This run uses the IHP SG13G2 PDK with a modified .lib file. The gates' delay, capacitance and power values were changed, so the results differ from those of the original IHP SG13G2. The other PDK files (.lef, .gds, wire RC) are unchanged.

<file path="config.mk">
export PLATFORM = ihp-sg13g2
export DESIGN_NAME = mac_rr_scheduler
export DESIGN_NICKNAME = d
export VERILOG_FILES = /design/src/rtl/mac_rr_scheduler.sv
export SDC_FILE = /design/constraint.sdc
export NUM_CORES = 1
export LEC_CHECK = 0
export BUFFER_PORTS_ARGS = -buffer_cell sg13g2_buf_4
export CAP_MARGIN = 10
export CORE_MARGIN = 20
export CORE_UTILIZATION = 40
export CTS_BUF_LIST = sg13g2_buf_16
export CTS_CLUSTER_DIAMETER = 60
export DETAILED_ROUTE_END_ITERATION = 8
export GPL_TIMING_DRIVEN = 0
export LIB_FILES = /design/modified/sg13g2_stdcell_typ_1p20V_25C.lib
export PLACE_DENSITY = 0.6
export SLEW_MARGIN = 20
export SYNTH_ARGS = -nofsm -noshare
export SYNTH_HDL_FRONTEND = slang
export SYNTH_SLANG_ARGS = --single-unit
</file>
<file path="constraint.sdc">
create_clock -name clk -period 9.6 [get_ports clk]
set_input_delay 1.44 -clock clk [delete_from_list [all_inputs] [get_ports clk]]
set_output_delay 1.44 -clock clk [all_outputs]
set_load 0.01 [all_outputs]
</file>
<file path="src/rtl/mac_rr_scheduler.sv">
// mac_rr_scheduler: round-robin shared two-stage multiply-accumulate pipeline with tagged responses
module mac_rr_scheduler #(
    parameter int NUM_REQ    = 4,
    parameter int DATA_WIDTH = 8,
    parameter int ID_WIDTH   = $clog2(NUM_REQ)
) (
    input  logic                          clk,
    input  logic                          reset,
    input  logic [NUM_REQ-1:0]            req_valid,
    output logic [NUM_REQ-1:0]            req_ready,
    input  logic [NUM_REQ*DATA_WIDTH-1:0] req_a,
    input  logic [NUM_REQ*DATA_WIDTH-1:0] req_b,
    input  logic [NUM_REQ*DATA_WIDTH-1:0] req_c,
    output logic                          rsp_valid,
    input  logic                          rsp_ready,
    output logic [ID_WIDTH-1:0]           rsp_id,
    output logic [2*DATA_WIDTH-1:0]       rsp_data,
    output logic                          busy
);
    localparam int PW = 2 * DATA_WIDTH;
    logic                  advance;
    logic                  gnt_any;
    logic [ID_WIDTH-1:0]   gnt_idx;
    logic [ID_WIDTH-1:0]   cand;
    logic [ID_WIDTH-1:0]   last_grant;
    logic [DATA_WIDTH-1:0] sel_a;
    logic [DATA_WIDTH-1:0] sel_b;
    logic [DATA_WIDTH-1:0] sel_c;
    logic                  s1_valid;
    logic [PW-1:0]         s1_prod;
    logic [DATA_WIDTH-1:0] s1_c;
    logic [ID_WIDTH-1:0]   s1_id;
    assign advance   = !rsp_valid || rsp_ready;
    assign busy      = s1_valid || rsp_valid;
    assign sel_a     = req_a[gnt_idx*DATA_WIDTH +: DATA_WIDTH];
    assign sel_b     = req_b[gnt_idx*DATA_WIDTH +: DATA_WIDTH];
    assign sel_c     = req_c[gnt_idx*DATA_WIDTH +: DATA_WIDTH];
    assign req_ready = (advance && gnt_any && !reset) ? NUM_REQ'(1) << gnt_idx : '0;
    // Round-robin search from last_grant+1; the nearest candidate is visited last so it wins
    always_comb begin
        gnt_any = 1'b0;
        gnt_idx = '0;
        cand    = '0;
        for (int k = NUM_REQ; k >= 1; k--) begin
            cand = ID_WIDTH'((int'(last_grant) + k) % NUM_REQ);
            if (req_valid[cand]) begin
                gnt_any = 1'b1;
                gnt_idx = cand;
            end
        end
    end
    // Multiply stage, accumulate/output stage and grant pointer, all frozen together on a stall
    always_ff @(posedge clk or posedge reset) begin
        if (reset) begin
            s1_valid   <= 1'b0;
            s1_prod    <= '0;
            s1_c       <= '0;
            s1_id      <= '0;
            rsp_valid  <= 1'b0;
            rsp_id     <= '0;
            rsp_data   <= '0;
            last_grant <= ID_WIDTH'(NUM_REQ - 1);
        end else if (advance) begin
            s1_valid  <= gnt_any;
            s1_prod   <= PW'(sel_a) * PW'(sel_b);
            s1_c      <= sel_c;
            s1_id     <= gnt_idx;
            rsp_valid <= s1_valid;
            rsp_id    <= s1_id;
            rsp_data  <= s1_prod + PW'(s1_c);
            if (gnt_any) last_grant <= gnt_idx;
        end
    end
endmodule

</file>
<file path="ihp-sg13g2_excerpts/config.mk">
# From ihp-sg13g2/config.mk (excerpt)
# The design's config.mk overrides what is set with ?=.
export DONT_USE_CELLS += \
sg13g2_lgcp_1 \
sg13g2_sighold \
sg13g2_slgcp_1 \
sg13g2_dfrbp_2
export IO_PLACER_V ?= Metal2
export IO_PLACER_H ?= Metal3
export MIN_ROUTING_LAYER    ?= Metal2
export MAX_ROUTING_LAYER    ?= Metal5
</file>
<file path="ihp-sg13g2_excerpts/tech.lef">
# From ihp-sg13g2/lef/sg13g2_tech.lef (excerpt)
LAYER Metal2
  TYPE ROUTING ;
  DIRECTION VERTICAL ;
  PITCH 0.48 ;
  WIDTH 0.20 ;
END Metal2
LAYER Metal3
  TYPE ROUTING ;
  DIRECTION HORIZONTAL ;
  PITCH 0.42 ;
  WIDTH 0.20 ;
END Metal3
LAYER Metal4
  TYPE ROUTING ;
  DIRECTION VERTICAL ;
  PITCH 0.48 ;
  WIDTH 0.20 ;
END Metal4
LAYER Metal5
  TYPE ROUTING ;
  DIRECTION HORIZONTAL ;
  PITCH 0.42 ;
  WIDTH 0.20 ;
END Metal5
# From ihp-sg13g2/lef/sg13g2_stdcell.lef (excerpt)
SITE CoreSite
  CLASS CORE ;
  SIZE 0.48 BY 3.78 ;
END CoreSite
</file>
<file path="ihp-sg13g2_excerpts/setRC.tcl">
# From ihp-sg13g2/setRC.tcl (excerpt)
# Resistance in kohm and capacitance in pF, per um of wire. Final timing uses extracted values instead.
set_layer_rc -layer Metal2 -resistance 2.53519E-03 -capacitance 1.69121E-04
set_layer_rc -layer Metal3 -resistance 1.54329E-03 -capacitance 1.82832E-04
set_layer_rc -layer Metal4 -resistance 6.31424E-04 -capacitance 1.66454E-04
set_layer_rc -layer Metal5 -resistance 6.84051E-04 -capacitance 8.57431E-05
set_wire_rc -signal -resistance 2.07259E-03 -capacitance 1.73072E-04
set_wire_rc -clock -resistance 2.48603E-03 -capacitance 1.44812E-04
</file>
<file path="ihp-sg13g2_excerpts/modified/cells.lib">
/* Modified .lib (not the original IHP SG13G2 values) */
/* Excerpt of the modified library that the flow read. Cells: for some kinds of gate, the type with
   the most instances after synthesis (run 1). Some cells of the worst setup path after synthesis
   (run 1) are included. Delay tables are given for some arcs of that path, cut to the rows and
   columns near its slews and loads. Where several tables fit an arc's edges, the slowest sets its
   delay; tables that set no delay on this path are left out. Further tables are examples, with
   their first few index points only. Other cells, attributes and tables are omitted. */
/* /design/modified/sg13g2_stdcell_typ_1p20V_25C.lib (modified) */
library (sg13g2_stdcell_typ_1p20V_25C) {
  delay_model : table_lookup;
  capacitive_load_unit (1,pf);
  leakage_power_unit : "1pW";
  time_unit : "1ns";
  voltage_unit : "1V";
  nom_voltage : 1.2;
  power_lut_template (POWER_7x7ds1) {
    variable_1 : input_transition_time;
    variable_2 : total_output_net_capacitance;
  }
  lu_table_template (TIMING_DELAY_7x7ds1) {
    variable_1 : input_net_transition;
    variable_2 : total_output_net_capacitance;
  }
  power_lut_template (passive_POWER_7x1ds1) {
    variable_1 : input_transition_time;
  }
  cell (sg13g2_a21oi_1) {
    area : 9.072;
    cell_leakage_power : 65.2519;
    pin (Y) {
      direction : "output";
      function : "!((A1*A2)+B1)";
    }
    pin (A1) {
      direction : "input";
      capacitance : 0.0020796;
    }
    pin (A2) {
      direction : "input";
      capacitance : 0.00210415;
    }
    pin (B1) {
      direction : "input";
      capacitance : 0.00198602;
    }
  }
  cell (sg13g2_a221oi_1) {
    area : 14.5152;
    pin (Y) {
      direction : "output";
      function : "!((A1*A2)+(B1*B2)+C1)";
      timing () {
        related_pin : "B2";
        timing_sense : negative_unate;
        timing_type : combinational;
        when : "(A1 * !A2 * B1 * !C1)";
        cell_rise (TIMING_DELAY_7x7ds1) {
          index_1 ("0.0186, 0.0966");
          index_2 ("0.001, 0.0234, 0.039");
          values ( \
            "0.101969, 0.291555, 0.421945", \
            "0.129454, 0.320711, 0.451417" \
          );
        }
      }
    }
    pin (A1) {
      direction : "input";
      capacitance : 0.00204692;
    }
    pin (A2) {
      direction : "input";
      capacitance : 0.0020717;
    }
    pin (B1) {
      direction : "input";
      capacitance : 0.00201793;
    }
    pin (B2) {
      direction : "input";
      capacitance : 0.00208421;
    }
    pin (C1) {
      direction : "input";
      capacitance : 0.00197057;
    }
  }
  cell (sg13g2_and2_1) {
    area : 9.072;
    cell_leakage_power : 119.721;
    pin (X) {
      direction : "output";
      function : "(A*B)";
    }
    pin (A) {
      direction : "input";
      capacitance : 0.0022883;
    }
    pin (B) {
      direction : "input";
      capacitance : 0.00228251;
    }
  }
  cell (sg13g2_and3_1) {
    area : 12.7008;
    pin (X) {
      direction : "output";
      function : "(A*B*C)";
      timing () {
        related_pin : "B";
        timing_sense : positive_unate;
        timing_type : combinational;
        cell_rise (TIMING_DELAY_7x7ds1) {
          index_1 ("0.0186, 0.0966");
          index_2 ("0.001, 0.0234");
          values ( \
            "0.0991048, 0.174572", \
            "0.129781, 0.205969" \
          );
        }
      }
    }
    pin (A) {
      direction : "input";
      capacitance : 0.00228215;
    }
    pin (B) {
      direction : "input";
      capacitance : 0.00226297;
    }
    pin (C) {
      direction : "input";
      capacitance : 0.00227023;
    }
  }
  cell (sg13g2_buf_1) {
    area : 7.2576;
    cell_leakage_power : 76.1187;
    pin (X) {
      direction : "output";
      function : "A";
    }
    pin (A) {
      direction : "input";
      capacitance : 0.00190125;
    }
  }
  cell (sg13g2_buf_2) {
    area : 9.072;
    pin (X) {
      direction : "output";
      function : "A";
      timing () {
        related_pin : "A";
        timing_sense : positive_unate;
        timing_type : combinational;
        cell_rise (TIMING_DELAY_7x7ds1) {
          index_1 ("0.0186, 0.0966, 0.174");
          index_2 ("0.001, 0.0468");
          values ( \
            "0.0863452, 0.194351", \
            "0.144003, 0.253673", \
            "0.181309, 0.293261" \
          );
        }
      }
    }
    pin (A) {
      direction : "input";
      capacitance : 0.00220018;
    }
  }
  cell (sg13g2_dfrbpq_1) {
    area : 48.9888;
    cell_leakage_power : 306.31;
    pin (Q) {
      direction : "output";
      function : "IQ";
      timing () {
        related_pin : "CLK";
        timing_sense : non_unate;
        timing_type : rising_edge;
        cell_rise (TIMING_DELAY_7x7ds1) {
          index_1 ("0.0186, 0.0966, 0.174");
          index_2 ("0.001, 0.0234, 0.039");
          values ( \
            "0.218837, 0.310178, 0.370821", \
            "0.271436, 0.363583, 0.424388", \
            "0.307373, 0.39935, 0.460139" \
          );
        }
      }
    }
    pin (CLK) {
      direction : "input";
      capacitance : 0.00188338;
      internal_power () {
        rise_power (passive_POWER_7x1ds1) {
          index_1 ("0.0186, 0.0966");
          values ( \
            "0.00916884, 0.00884821" \
          );
        }
      }
    }
    pin (D) {
      direction : "input";
      capacitance : 0.000965342;
    }
    pin (RESET_B) {
      direction : "input";
      capacitance : 0.00345893;
    }
    ff (IQ,IQN) {
      clear : "RESET_B'";
      clocked_on : "CLK";
      next_state : "D";
    }
  }
  cell (sg13g2_inv_1) {
    area : 5.4432;
    cell_leakage_power : 54.1828;
    pin (Y) {
      direction : "output";
      function : "!(A)";
      timing () {
        related_pin : "A";
        timing_sense : negative_unate;
        timing_type : combinational;
        cell_rise (TIMING_DELAY_7x7ds1) {
          index_1 ("0.0186, 0.0966");
          index_2 ("0.001, 0.0234");
          values ( \
            "0.0259115, 0.10697", \
            "0.0501901, 0.160498" \
          );
        }
      }
    }
    pin (A) {
      direction : "input";
      capacitance : 0.00286745;
    }
  }
  cell (sg13g2_mux4_1) {
    area : 38.1024;
    cell_leakage_power : 325.483;
    pin (X) {
      direction : "output";
      function : "(A0*(!S0*!S1))+(A1*(S0*!S1))+(A2*(!S0*S1))+(A3*(S0*S1))";
      timing () {
        related_pin : "S0";
        timing_sense : negative_unate;
        timing_type : combinational;
        when : "(A2 * !A3 * S1)";
        cell_fall (TIMING_DELAY_7x7ds1) {
          index_1 ("0.0966, 0.174");
          index_2 ("0.001, 0.0234");
          values ( \
            "0.274281, 0.36882", \
            "0.303831, 0.398268" \
          );
        }
      }
      internal_power () {
        related_pin : "S1";
        rise_power (POWER_7x7ds1) {
          index_1 ("0.0186, 0.0966, 0.174");
          index_2 ("0.001, 0.0234, 0.039");
          values ( \
            "0.00728774, 0.00758096, 0.00762574", \
            "0.00757527, 0.00793042, 0.00795375", \
            "0.00784178, 0.0081104, 0.00818096" \
          );
        }
      }
    }
    pin (A0) {
      direction : "input";
      capacitance : 0.00200333;
    }
    pin (A1) {
      direction : "input";
      capacitance : 0.00198701;
    }
    pin (A2) {
      direction : "input";
      capacitance : 0.00200236;
    }
    pin (A3) {
      direction : "input";
      capacitance : 0.00204682;
    }
    pin (S0) {
      direction : "input";
      capacitance : 0.00593912;
    }
    pin (S1) {
      direction : "input";
      capacitance : 0.003613;
    }
  }
  cell (sg13g2_nand2_1) {
    area : 7.2576;
    cell_leakage_power : 85.3079;
    pin (Y) {
      direction : "output";
      function : "!(A*B)";
    }
    pin (A) {
      direction : "input";
      capacitance : 0.00190471;
    }
    pin (B) {
      direction : "input";
      capacitance : 0.00196556;
    }
  }
  cell (sg13g2_nand3b_1) {
    area : 12.7008;
    pin (Y) {
      direction : "output";
      function : "!(!A_N*B*C)";
      timing () {
        related_pin : "B";
        timing_sense : negative_unate;
        timing_type : combinational;
        cell_fall (TIMING_DELAY_7x7ds1) {
          index_1 ("0.0186, 0.0966");
          index_2 ("0.001, 0.0234");
          values ( \
            "0.0770372, 0.263615", \
            "0.111008, 0.309536" \
          );
        }
      }
    }
    pin (A_N) {
      direction : "input";
      capacitance : 0.00146689;
    }
    pin (B) {
      direction : "input";
      capacitance : 0.00196224;
    }
    pin (C) {
      direction : "input";
      capacitance : 0.00197329;
    }
  }
  cell (sg13g2_nor2_1) {
    area : 7.2576;
    cell_leakage_power : 86.2404;
    pin (Y) {
      direction : "output";
      function : "!(A+B)";
      timing () {
        related_pin : "B";
        timing_sense : negative_unate;
        timing_type : combinational;
        cell_rise (TIMING_DELAY_7x7ds1) {
          index_1 ("0.0186, 0.0966");
          index_2 ("0.001, 0.0234");
          values ( \
            "0.0545833, 0.258541", \
            "0.0898102, 0.31291" \
          );
        }
      }
    }
    pin (A) {
      direction : "input";
      capacitance : 0.0022197;
    }
    pin (B) {
      direction : "input";
      capacitance : 0.00213091;
    }
  }
  cell (sg13g2_o21ai_1) {
    area : 9.072;
    cell_leakage_power : 70.9184;
    pin (Y) {
      direction : "output";
      function : "!((A1+A2)*B1)";
      timing () {
        related_pin : "A2";
        timing_sense : negative_unate;
        timing_type : combinational;
        cell_fall (TIMING_DELAY_7x7ds1) {
          index_1 ("0.0186, 0.0966");
          index_2 ("0.001, 0.0234, 0.039");
          values ( \
            "0.0578039, 0.196499, 0.290854", \
            "0.0919714, 0.248049, 0.343623" \
          );
        }
      }
    }
    pin (A1) {
      direction : "input";
      capacitance : 0.00256238;
    }
    pin (A2) {
      direction : "input";
      capacitance : 0.00253886;
    }
    pin (B1) {
      direction : "input";
      capacitance : 0.00243932;
    }
  }
  cell (sg13g2_or2_1) {
    area : 9.072;
    cell_leakage_power : 112.597;
    pin (X) {
      direction : "output";
      function : "(A+B)";
      timing () {
        related_pin : "A";
        timing_sense : positive_unate;
        timing_type : combinational;
        cell_rise (TIMING_DELAY_7x7ds1) {
          index_1 ("0.0186, 0.0966, 0.174");
          index_2 ("0.001, 0.0234, 0.039");
          values ( \
            "0.0946961, 0.205533, 0.2785", \
            "0.157131, 0.268847, 0.341904", \
            "0.197395, 0.310572, 0.383559" \
          );
        }
      }
    }
    pin (A) {
      direction : "input";
      capacitance : 0.00199969;
    }
    pin (B) {
      direction : "input";
      capacitance : 0.00186067;
    }
  }
  cell (sg13g2_xnor2_1) {
    area : 14.5152;
    cell_leakage_power : 136.337;
    pin (Y) {
      direction : "output";
      function : "!(A^B)";
      internal_power () {
        related_pin : "B";
        rise_power (POWER_7x7ds1) {
          index_1 ("0.0186, 0.0966");
          index_2 ("0.001, 0.0234");
          values ( \
            "0.0058069, 0.00578277", \
            "0.00556075, 0.00567584" \
          );
        }
      }
    }
    pin (A) {
      direction : "input";
      capacitance : 0.00404769;
    }
    pin (B) {
      direction : "input";
      capacitance : 0.00366358;
    }
  }
  cell (sg13g2_xor2_1) {
    area : 14.5152;
    pin (X) {
      direction : "output";
      function : "(A^B)";
      timing () {
        related_pin : "B";
        timing_sense : positive_unate;
        timing_type : combinational;
        when : "!A";
        cell_fall (TIMING_DELAY_7x7ds1) {
          index_1 ("0.0186, 0.0966, 0.174");
          index_2 ("0.001, 0.0234");
          values ( \
            "0.107683, 0.188695", \
            "0.149197, 0.23213", \
            "0.177466, 0.262486" \
          );
        }
      }
    }
    pin (A) {
      direction : "input";
      capacitance : 0.00413659;
    }
    pin (B) {
      direction : "input";
      capacitance : 0.00369764;
    }
  }
}
</file>
# results with the modified .lib
======== The excerpt's cells in the synthesized netlist (run 1) ========
cells by type
  library cell                   count  area (µm²)
  nand2_1                        90     653.2
  xnor2_1                        80     1161.2
  nor2_1                         72     522.5
  o21ai_1                        70     635.0
  buf_1                          51     370.1
  inv_1                          50     272.2
  dfrbpq_1                       48     2351.5
  a21oi_1                        44     399.2
  and2_1                         28     254.0
  mux4_1                         27     1028.8
  a221oi_1                       26     377.4
  xor2_1                         23     333.8
  buf_2                          19     172.4
  or2_1                          15     136.1
  and3_1                         7      88.9
  nand3b_1                       2      25.4
  types not in the excerpt (19)  183    2149.4
  all cells                      835    10931.1

======== Worst setup path after synthesis (run 1), arc by arc ========
No wires, ideal clock.
start of the path
  path type ............................... input port to flip-flop
  arrival at the input port ............... 1.4400 ns
arc by arc
  library cell  pins     transitions   input transition (ns)  fanout  load capacitance (pF)  cell delay (ns)
  buf_2         A to X   rise to rise  0.0000                 6       0.0120                 0.0985
  nand3b_1      B to Y   rise to fall  0.0550                 1       0.0019                 0.1007
  nand3_1       B to Y   fall to rise  0.0654                 3       0.0066                 0.0883
  and3_1        B to X   rise to rise  0.0715                 1       0.0022                 0.1241
  buf_2         A to X   rise to rise  0.0300                 5       0.0316                 0.1670
  buf_4         A to X   rise to rise  0.1149                 10      0.0656                 0.2673
  mux4_1        S0 to X  rise to fall  0.1269                 1       0.0019                 0.2896
  buf_1         A to X   fall to fall  0.0420                 5       0.0105                 0.1326
  nor3_1        C to Y   fall to rise  0.0656                 3       0.0080                 0.2058
  xnor2_1       B to Y   rise to rise  0.2244                 1       0.0037                 0.1860
  xnor2_1       B to Y   rise to rise  0.1250                 3       0.0076                 0.1706
  xnor2_1       B to Y   rise to rise  0.1494                 1       0.0037                 0.1638
  xnor2_1       B to Y   rise to rise  0.1090                 1       0.0022                 0.1430
  buf_2         A to X   rise to rise  0.0852                 7       0.0173                 0.1746
  xnor2_1       A to Y   rise to fall  0.0752                 3       0.0077                 0.1324
  xor2_1        B to X   fall to fall  0.0915                 1       0.0036                 0.1563
  xnor2_1       B to Y   fall to fall  0.0830                 3       0.0061                 0.1589
  nor2_1        B to Y   fall to rise  0.0787                 3       0.0062                 0.1330
  a221oi_1      A1 to Y  rise to fall  0.1229                 1       0.0022                 0.0964
  buf_2         A to X   fall to fall  0.0746                 6       0.0149                 0.1633
  a221oi_1      B2 to Y  fall to rise  0.0576                 1       0.0032                 0.1348
  buf_4         A to X   rise to rise  0.1062                 4       0.0106                 0.1913
  xnor2_1       A to Y   rise to rise  0.0492                 1       0.0027                 0.1200
  o21ai_1       A2 to Y  rise to fall  0.0849                 1       0.0010                 0.0866
end of the path
  arrival time ............................ 5.1245 ns
  data required time ...................... 9.4116 ns
  path slack .............................. 4.2871 ns

# results with the modified .lib
==> impl_metrics.env, run 1 <==
export IMPL_path_buf_inv=11
export IMPL_drv_fanout=0
export IMPL_htree_levels=3
export IMPL_crit_slowest_cell="nor4_2"
export IMPL_die_h_um=205.3
export IMPL_finalClockSkew_ps=2.385
export IMPL_cts_setup_buffers=0
export IMPL_max_cap_violations=0
export IMPL_max_clock_path_buffers=2
export IMPL_r2r_start="last_grant[1]"
export IMPL_ys_types=35
export IMPL_setup_violations=0
export IMPL_slew_viol_final=0
export IMPL_start_kind="input pin"
export IMPL_route_vias_total=6132
export IMPL_metal2Wirelength_mm=12.62
export IMPL_metal4_length_um=344
export IMPL_hpwlAfterDp_mm=21.71
export IMPL_clock_fmax_mhz=148.2
export IMPL_top_level_ports=127
export IMPL_worstHoldPathCells=2
export IMPL_nFillCells=1663
export IMPL_fin_area_um2=13420
export IMPL_drt_initial_drc_count=205
export IMPL_synthTopCellsByCount="90 x nand2_1, 80 x xnor2_1, 72 x nor2_1, 70 x o21ai_1, 51 x buf_1"
export IMPL_io_buffers=125
export IMPL_wirelength_mm=25.75
export IMPL_cts_tree="done"
export IMPL_grt_max_degree=9
export IMPL_synth_simple_gate_area_share_pct=27.17
export IMPL_synthesis_nets=938
export IMPL_yosysTopAreaCell="dfrbpq_1"
export IMPL_ys_ff_latch=48
export IMPL_fp_row_count=43
export IMPL_post_dp_cell_area_um2=13010
export IMPL_ff2ff_path_depth=27
export IMPL_grt_use_total_pct=8.102
export IMPL_required_ps=9670
export IMPL_crit_arrival_ps=6820
export IMPL_path_class="in2reg"
export IMPL_synth_most_common_cell="nand2_1"
export IMPL_finalWeightedCongestion=0.5825
export IMPL_synth_flop_cell="dfrbpq_1"
export IMPL_dieArea_um2=42150
export IMPL_cts_clk_slew_worst_paths_ps=40
export IMPL_end_kind="flop"
export IMPL_final_antenna_net_count=0
export IMPL_grt_pass1_wl_mm=39.85
export IMPL_cts_repair_resized=0
export IMPL_r2r_end="s1_prod[13]"
export IMPL_synth_comb_area_leader="simple AND/OR/NAND/NOR gates"
export IMPL_status="finished, final reports clean"
export IMPL_crit_fanout=8
export IMPL_route_metal3_wl_mm=12.78
export IMPL_taps=0
export IMPL_yosysWarnings=1
export IMPL_syn2layout_area_growth_pct=22.79
export IMPL_grt_ovfl_total=0
export IMPL_nNetsFinal=1111
export IMPL_relSlewSlack_pct=77.14
export IMPL_max_slew_worst_pin_slew_ps=573.2
export IMPL_wl_per_cell_um=25.59
export IMPL_avgSynthCellArea_um2=13.09
export IMPL_core_area_um2=26840
export IMPL_hold_class="reg2reg"
export IMPL_synth_mux_area_share_pct=11.57
export IMPL_rsz0062_at_grt="no"
export IMPL_diodes=0
export IMPL_drc_errors=0
export IMPL_grt_pass1_vias=6368
export IMPL_cpMostUsedCell="buf_4"
export IMPL_cts_sinks=48
export IMPL_hold_path_endpoint="s1_id[1]"
export IMPL_start_util_pct=40.73
export IMPL_clock_latency_ps=260
export IMPL_hold_buffers=0
export IMPL_hold_viol=0
export IMPL_period_share_pct=70.28
export IMPL_syn_inst=835
export IMPL_synth_top_area_share_pct=21.51
export IMPL_drive_gt1_share_pct=16.90
export IMPL_critPathTopFamily="buffers and inverters"
export IMPL_firstDrtPassIters=4
export IMPL_antenna_found_initial=0
export IMPL_seq_area_frac_synth_pct=21.51
export IMPL_setup_tns_ps=0
export IMPL_numCtsBuffers=9
export IMPL_netlist_area_um2=10930
export IMPL_synth_xor_area_share_pct=13.68
export IMPL_cts_root_buffer_cell="buf_16"
export IMPL_fp_dieW_um=205.3
export IMPL_synth_compound_area_share_pct=16.56
export IMPL_yosys_top_cells_area="dfrbpq_1 22%, xnor2_1 11%, mux4_1 9.4%, nand2_1 6.0%, o21ai_1 5.8%"
export IMPL_period_needed_ps=6747
export IMPL_worstHoldStart="s1_id[1]"
export IMPL_cpPeakStageDelay_ps=400
export IMPL_r2r_slack_ps=3720
export IMPL_vias_per_cell=6.095
## cells in the final DEF (no fill, tap or decap)
cell / instances
nand3_1: 17
and2_1: 28
nand2b_2: 1
mux2_1: 13
dfrbpq_1: 48
a21oi_1: 44
buf_1: 88
a21o_1: 16
xor2_1: 23
buf_2: 19
nor3_2: 4
buf_8: 2
buf_16: 11
or3_1: 7
nand2_1: 90
nor4_1: 10
inv_1: 50
nand2b_1: 17
a221oi_1: 26
and4_1: 5
nand4_1: 8
a22oi_1: 18
or2_1: 15
and3_1: 7
nor2b_2: 1
xnor2_1: 80
nor3_1: 45
buf_4: 131
nor2_1: 72
nor2b_1: 8
nor4_2: 1
nand3b_1: 2
mux4_1: 27
or4_1: 2
o21ai_1: 70
## layout make-up
type                            instances  area (um^2)  share of cell area [%]
Clock buffer                            9        408.2                   3.041
Sequential cell                        48         2351                   17.52
Timing Repair Buffer                  162         2083                   15.52
Inverter                               50        272.2                   2.028
Buffer                                 80        767.5                   5.718
Multi-Input combinational cell        657         7541                   56.18
## flip-flops by register name (all words and copies together) (netlist names)
name and count:
s1_prod 16, s1_c 8, last_grant 2, s1_id 2
rsp_id 2, s1_valid 1, rsp_valid 1, rsp_data 16
## worst max-delay path by stage
stage	startpoint	end	slack (ps)	cells after the start
2_1_floorplan	req_valid[3]	s1_prod[13]	4290	24
3_3_place_gp	req_valid[1]	s1_prod[13]	3090	23
3_5_place_dp	req_valid[1]	s1_prod[13]	2520	25
4_1_cts	req_valid[1]	s1_prod[13]	2800	25
5_1_grt	req_valid[1]	s1_prod[13]	2160	25
6_report	req_valid[0]	s1_prod[13]	2850	28
## kinds of logic after synthesis
family | after synthesis
and+or+nand+nor | 340
AOI/OAI and AO/OA | 174
buffers and inverters | 130
xor gates and xnor gates | 103
DFF | 48
muxes | 40
## stage by stage
step | util, % | worst slack [ps] | hold WS [ps] | instances
detailed placement | 48.49 | 2519 | 386.4 | 997
CTS | 50.01 | 2801 | 400.7 | 1006
floorplan | - | 4287 | 363.9 | 835
finish | 50.01 | 2853 | 392.2 | 1006
global placement | 47.49 | 3086 | 381.7 | 960
global route | 50.01 | 2161 | 420.6 | 1006
## per-layer routing
metal	global-route usage, %	share of wire, %	vias up
Metal1	-	-	3285
Metal2	18.54	49	2796
Metal3	14.21	50	51
Metal4	0.1172	1.3	0
Metal5	0	0	-
## worst min-delay path, cell delays in order, from the launching register on
cell      delay (ps)
dfrbpq_1         240
nand2_1           50
o21ai_1           50
Power of run 1 is not shown: default switching activity piles up to over one toggle a cycle in this logic, so the estimate is an artifact.
==> run 2, diff against run 1 <==
ABC_AREA = 1   (was unset)
PLACE_DENSITY = 0.61   (was 0.6)
clock period = 6.37 ns   (was 9.6 ns; I/O delays follow)
# results with the modified .lib
==> run 2 against run 1 <==
  * Routed wire length decreased by 12%
  * Sequential share of layout area rose by 1.8 points
  * Final cell count up 0.70%
  * Setup slack got worse by 1800 ps
  * Die area is 9.2% lower
  * Synthesized area is 11% lower
  * Global-route usage is essentially flat
  * Synthesized cell count up 1.4%
  * Utilization increased by 1.8 points
  * Critical path depth up 3
  * Sequential cell count stayed put
  * Design area down 9.5%
  * Highest routed layer unchanged
==> impl_metrics.env, run 2 <==
export IMPL_firstDrtPassIters=4
export IMPL_crit_fanout=8
export IMPL_period_needed_ps=5348
export IMPL_cts_root_buffer_cell="buf_16"
export IMPL_seq_area_frac_synth_pct=24.28
export IMPL_crit_arrival_ps=5440
export IMPL_drc_errors=0
export IMPL_synth_comb_area_leader="simple AND/OR/NAND/NOR gates"
export IMPL_taps=0
export IMPL_hpwlAfterDp_mm=19.71
export IMPL_synth_most_common_cell="nand2_1"
export IMPL_max_slew_worst_pin_slew_ps=315.6
export IMPL_diodes=0
export IMPL_fp_dieW_um=195.6
export IMPL_setup_violations=0
export IMPL_max_clock_path_buffers=2
export IMPL_syn2layout_area_growth_pct=25.42
export IMPL_setup_tns_ps=0
export IMPL_grt_pass1_vias=5828
export IMPL_end_kind="flop"
export IMPL_finalWeightedCongestion=0.5869
export IMPL_hold_class="reg2reg"
export IMPL_cpMostUsedCell="xnor2_1"
export IMPL_grt_pass1_wl_mm=36.38
export IMPL_antenna_found_initial=0
export IMPL_cts_setup_buffers=0
export IMPL_rsz0062_at_grt="no"
export IMPL_crit_slowest_cell="buf_1"
export IMPL_core_area_um2=23440
export IMPL_htree_levels=3
export IMPL_hold_buffers=0
export IMPL_cts_repair_resized=0
export IMPL_die_h_um=195.6
export IMPL_synth_mux_area_share_pct=0.3747
export IMPL_final_antenna_net_count=0
export IMPL_synth_simple_gate_area_share_pct=28.42
export IMPL_reg_top3="rsp_data x16, s1_prod x16, s1_c x8"
export IMPL_fp_row_count=40
export IMPL_io_buffers=126
export IMPL_numCtsBuffers=9
export IMPL_synth_compound_area_share_pct=21.17
export IMPL_relSlewSlack_pct=87.41
export IMPL_yosysWarnings=1
export IMPL_synthesis_nets=950
export IMPL_yosysTopAreaCell="dfrbpq_1"
export IMPL_cts_sinks=48
export IMPL_clock_latency_ps=250
export IMPL_start_kind="input pin"
export IMPL_critPathTopFamily="buffers and inverters"
export IMPL_top_level_ports=127
export IMPL_syn_inst=847
export IMPL_drv_fanout=0
export IMPL_grt_use_total_pct=8.078
export IMPL_drive_gt1_share_pct=17.97
export IMPL_wirelength_mm=22.78
export IMPL_route_metal3_wl_mm=10.38
export IMPL_route_vias_total=5672
export IMPL_required_ps=6460
export IMPL_r2r_slack_ps=1370
export IMPL_cpPeakStageDelay_ps=300
export IMPL_synthTopCellsByCount="164 x nand2_1, 128 x a21oi_1, 117 x nor2_1, 99 x inv_1, 76 x xnor2_1"
export IMPL_status="finished, final reports clean"
export IMPL_hold_slack_ps=384.8
export IMPL_max_cap_violations=0
export IMPL_yosys_top_cells_area="dfrbpq_1 24%, nand2_1 12%, a21oi_1 12%, xnor2_1 11%, nor2_1 8.8%"
export IMPL_most_common_layout_cells="164 x nand2_1, 128 x a21oi_1, 127 x buf_4"
export IMPL_clock_fmax_mhz=187.0
export IMPL_start_util_pct=41.32
export IMPL_slew_viol_final=0
export IMPL_metal4_length_um=691
export IMPL_netlist_area_um2=9687
export IMPL_synth_xor_area_share_pct=14.54
export IMPL_finalClockSkew_ps=2.632
export IMPL_synth_flop_cell="dfrbpq_1"
export IMPL_path_buf_inv=7
export IMPL_vias_per_cell=5.599
export IMPL_period_share_pct=83.96
export IMPL_drt_initial_drc_count=262
export IMPL_avgSynthCellArea_um2=11.44
export IMPL_cts_tree="done"
export IMPL_cts_clk_slew_worst_paths_ps=30
export IMPL_nNetsFinal=1118
export IMPL_wl_per_cell_um=22.49
export IMPL_layout_commonest_cell="nand2_1"
export IMPL_grt_max_degree=9
export IMPL_ys_types=30
export IMPL_path_class="in2reg"
export IMPL_ys_ff_latch=48
export IMPL_hold_viol=0
export IMPL_synth_top_area_share_pct=24.28
export IMPL_grt_ovfl_total=0
export IMPL_dieArea_um2=38270
export IMPL_metal2Wirelength_mm=11.71
==> run 2: changes by cell type after synthesis, sizes merged, moves of 21 or more <==
cell and delta:
a22oi +33, buf -40, nand2 +85, a21oi +97, a221oi -21, mux4 -27
nor2 +46, inv +50, o21ai -66, nor3 -48
==> run 2: final cells by class <==
cell class	instances	area (um^2)
Fill cell	1447	11290
Multi-Input combinational cell	659	6249
Sequential cell	48	2351
Timing Repair Buffer	157	2054
Inverter	100	549.8
Buffer	40	537.1
Clock buffer	9	408.2
==> run 2: cells by family (layout without fill, tap and decap cells) <==
family	count (synthesis)	count (layout)
flip-flops	48	48
AO/OA/AOI/OAI	204	204
buffers and inverters	140	306
AND/OR/NAND/NOR	356	356
XOR/XNOR	97	97
multiplexers	2	2
==> run 2: per-layer routing <==
| layer | global-route usage (%) | vias up | share of wire (%) |
|---|---|---|---|
| Metal1 | - | 3081 | - |
| Metal5 | 0 | - | 0 |
| Metal4 | 0.1965 | 0 | 3.0 |
| Metal2 | 19.55 | 2516 | 51 |
| Metal3 | 13.25 | 75 | 46 |
==> run 2: stage by stage <==
step | cell area [um^2] | cells | setup slack (ps) | utilization, %
after floorplan | 9687 | 847 | 2076 | -
after global placement | 11520 | 973 | 1178 | 49.13
after detailed placement | 11740 | 1004 | 707.0 | 50.09
after CTS | 12150 | 1013 | 978.6 | 51.83
after global routing | 12150 | 1013 | 376.7 | 51.83
final | 12150 | 1013 | 1022 | 51.83
==> run 2: final timing paths <==
check | cells past startpoint | start | to
setup / recovery | 31 | req_valid[3] | s1_prod[14]
hold / removal | 1 | s1_id[1] | s1_id[1]
setup reg to reg | 32 | last_grant[0] | s1_prod[14]
hold reg to reg | 1 | s1_id[1] | s1_id[1]
max in group asynchronous | 5 | reset | s1_prod[4]
min in group asynchronous | 2 | reset | s1_prod[15]
==> run 2: worst register-to-register path: cells and delay by family (launching register included) <==
family | cells | stage delay [ps]
DFF | 1 | 290
buffers and inverters | 8 | 1600
AOI/OAI and AO/OA | 7 | 590
and+or+nand+nor | 9 | 900
xor gates and xnor gates | 8 | 1480
Power of run 2 is left out for the same reason.
==> run 3, diff against run 2 <==
ABC_AREA = 0   (was 1)
PLACE_DENSITY = 0.6   (was 0.61)
clock period = 5.55 ns   (was 6.37 ns; I/O delays follow)
# results with the modified .lib
==> run 3 against run 2 <==
  * Non-clock buffer count is 80 higher
  * Sequential cell count unchanged
  * Die area rose by 10%
  * First-iteration DRC count shrank 8.4%
  * Hold slack gained 6.8 ps
  * Sequential share of layout area fell by 2.6 points
  * Critical path type unchanged
  * Via count rose by 11%
  * Global-route usage increased by 0.068 points
  * Utilization rose by 0.33 points
  * Design area increased by 15%
  * Routed wire length grew 15%
  * Setup slack worse by 730 ps
==> impl_metrics.env, run 3 (synthesis gave the netlist of run 1 again) <==
export IMPL_cts_clk_slew_worst_paths_ps=40
export IMPL_wirelength_mm=26.30
export IMPL_syn2layout_area_growth_pct=28.05
export IMPL_max_slew_worst_pin_slew_ps=519.7
export IMPL_crit_arrival_ps=5330
export IMPL_critPathTopFamily="buffers and inverters"
export IMPL_crit_fanout=8
export IMPL_required_ps=5620
export IMPL_dp_cells=997
export IMPL_layout_commonest_cell="buf_4"
export IMPL_numCtsBuffers=9
export IMPL_reg_top3="rsp_data x16, s1_prod x16, s1_c x8"
export IMPL_r2r_end="s1_prod[13]"
export IMPL_clock_fmax_mhz=190.2
export IMPL_drc_errors=0
export IMPL_start_kind="input pin"
export IMPL_drv_fanout=0
export IMPL_max_clock_path_buffers=2
export IMPL_fin_cells=1041
export IMPL_hold_buffers=0
export IMPL_hold_viol=0
export IMPL_final_antenna_net_count=0
export IMPL_cts_root_buffer_cell="buf_16"
export IMPL_cts_tree="done"
export IMPL_drt_initial_drc_count=240
export IMPL_grt_max_degree=9
export IMPL_vias_per_cell=6.046
export IMPL_fp_row_count=43
export IMPL_path_buf_inv=12
export IMPL_cts_sinks=48
export IMPL_r2r_slack_ps=570
export IMPL_relSlewSlack_pct=79.27
export IMPL_hold_slack_ps=391.6
export IMPL_firstDrtPassIters=4
export IMPL_hpwlAfterDp_mm=21.71
export IMPL_die_h_um=205.3
export IMPL_grt_pass1_vias=6415
export IMPL_wl_per_cell_um=25.27
export IMPL_period_needed_ps=5259
export IMPL_htree_levels=3
export IMPL_finalClockSkew_ps=2.945
export IMPL_cpMostUsedCell="buf_4"
export IMPL_slew_viol_final=0
export IMPL_clock_latency_ps=260
export IMPL_fp_dieW_um=205.3
export IMPL_core_area_um2=26840
export IMPL_most_common_layout_cells="136 x buf_4, 101 x buf_1, 89 x nand2_1"
export IMPL_start_util_pct=40.73
export IMPL_route_vias_total=6294
export IMPL_top_level_ports=127
export IMPL_end_kind="flop"
export IMPL_grt_pass1_wl_mm=40.13
export IMPL_path_class="in2reg"
export IMPL_path_depth=29
export IMPL_cp_startpoint="req_valid[1]"
export IMPL_setup_violations=0
export IMPL_crit_slowest_cell="buf_2"
export IMPL_grt_ovfl_total=0
export IMPL_ff2ff_path_depth=29
export IMPL_finalWeightedCongestion=0.5825
export IMPL_cpPeakStageDelay_ps=250
export IMPL_drive_gt1_share_pct=20.27
export IMPL_period_share_pct=94.75
export IMPL_endpoint="s1_prod[13]"
export IMPL_taps=0
export IMPL_max_cap_violations=0
export IMPL_diodes=0
export IMPL_status="finished, final reports clean"
export IMPL_dieArea_um2=42150
export IMPL_hold_class="reg2reg"
export IMPL_r2r_start="last_grant[1]"
export IMPL_antenna_found_initial=0
export IMPL_grt_use_total_pct=8.146
export IMPL_io_buffers=125
export IMPL_nNetsFinal=1146
[run 3: changes by cell type in the layout (fill, tap and decap cells not counted), moves of 14 or more]
cell	change
a21oi_1	-84
a221oi_1	+21
a22oi_1	-33
buf_1	+51
buf_2	+18
inv_1	-49
mux4_1	+27
nand2_1	-75
nor2_1	-49
nor2b_1	-14
nor3_1	+33
nor3_2	+15
o21ai_1	+66
or2_1	+14
[run 3: worst min path at each step]
stage | start | to | slack (ps) | depth (start not counted)
finish | s1_id[1] | s1_id[1] | 390 | 2
global route | rsp_data[10] | rsp_data[10] | 420 | 2
CTS | s1_id[1] | s1_id[1] | 400 | 2
detailed placement | s1_id[1] | s1_id[1] | 390 | 2
global placement | s1_id[1] | s1_id[1] | 380 | 2
floorplan | s1_id[1] | s1_id[1] | 360 | 2
[run 3: through the flow]
| stage | setup TNS, ps | utilization, % | area, um^2 | setup WS, ps |
|---|---|---|---|---|
| 2_1_floorplan | 0 | - | 10930 | 844.6 |
| 3_3_place_gp | -1488 | 47.49 | 12750 | -356.9 |
| 3_5_place_dp | -5879 | 48.49 | 13010 | -923.7 |
| 4_1_cts | 0 | 50.59 | 13580 | 17.16 |
| 5_1_grt | -13.58 | 52.16 | 14000 | -13.58 |
| 6_report | 0 | 52.16 | 14000 | 291.3 |
[run 3: area by class of cell]
type,count,area [um^2]
Clock buffer,9,408.2
Inverter,50,272.2
Timing Repair Buffer,202,2518
Buffer,75,783.8
Sequential cell,48,2351
Multi-Input combinational cell,657,7664
Fill cell,1649,12840
[run 3: timing repair]
action | 4_1_cts | 5_1_grt
pin swaps | 6 | 22
endpoints found under the setup margin | 8 | 8
resized for setup | 17 | 43
setup buffers | 10 | 30
[run 3: routing by layer]
metal	share of wire, %	wire (um)	global-route usage, %	vias to the layer above
Metal1	-	-	-	3357
Metal4	2.9	762	0.1705	0
Metal3	49	12800	14.29	86
Metal2	48	12740	18.58	2851
Metal5	0	0	0	-
[run 3: worst min-delay path, cell delays in order, from the launching register on]
cell and delay, ps:
dfrbpq_1 240, nand2_1 50, o21ai_1 50
Power of run 3 is left out for the same reason.
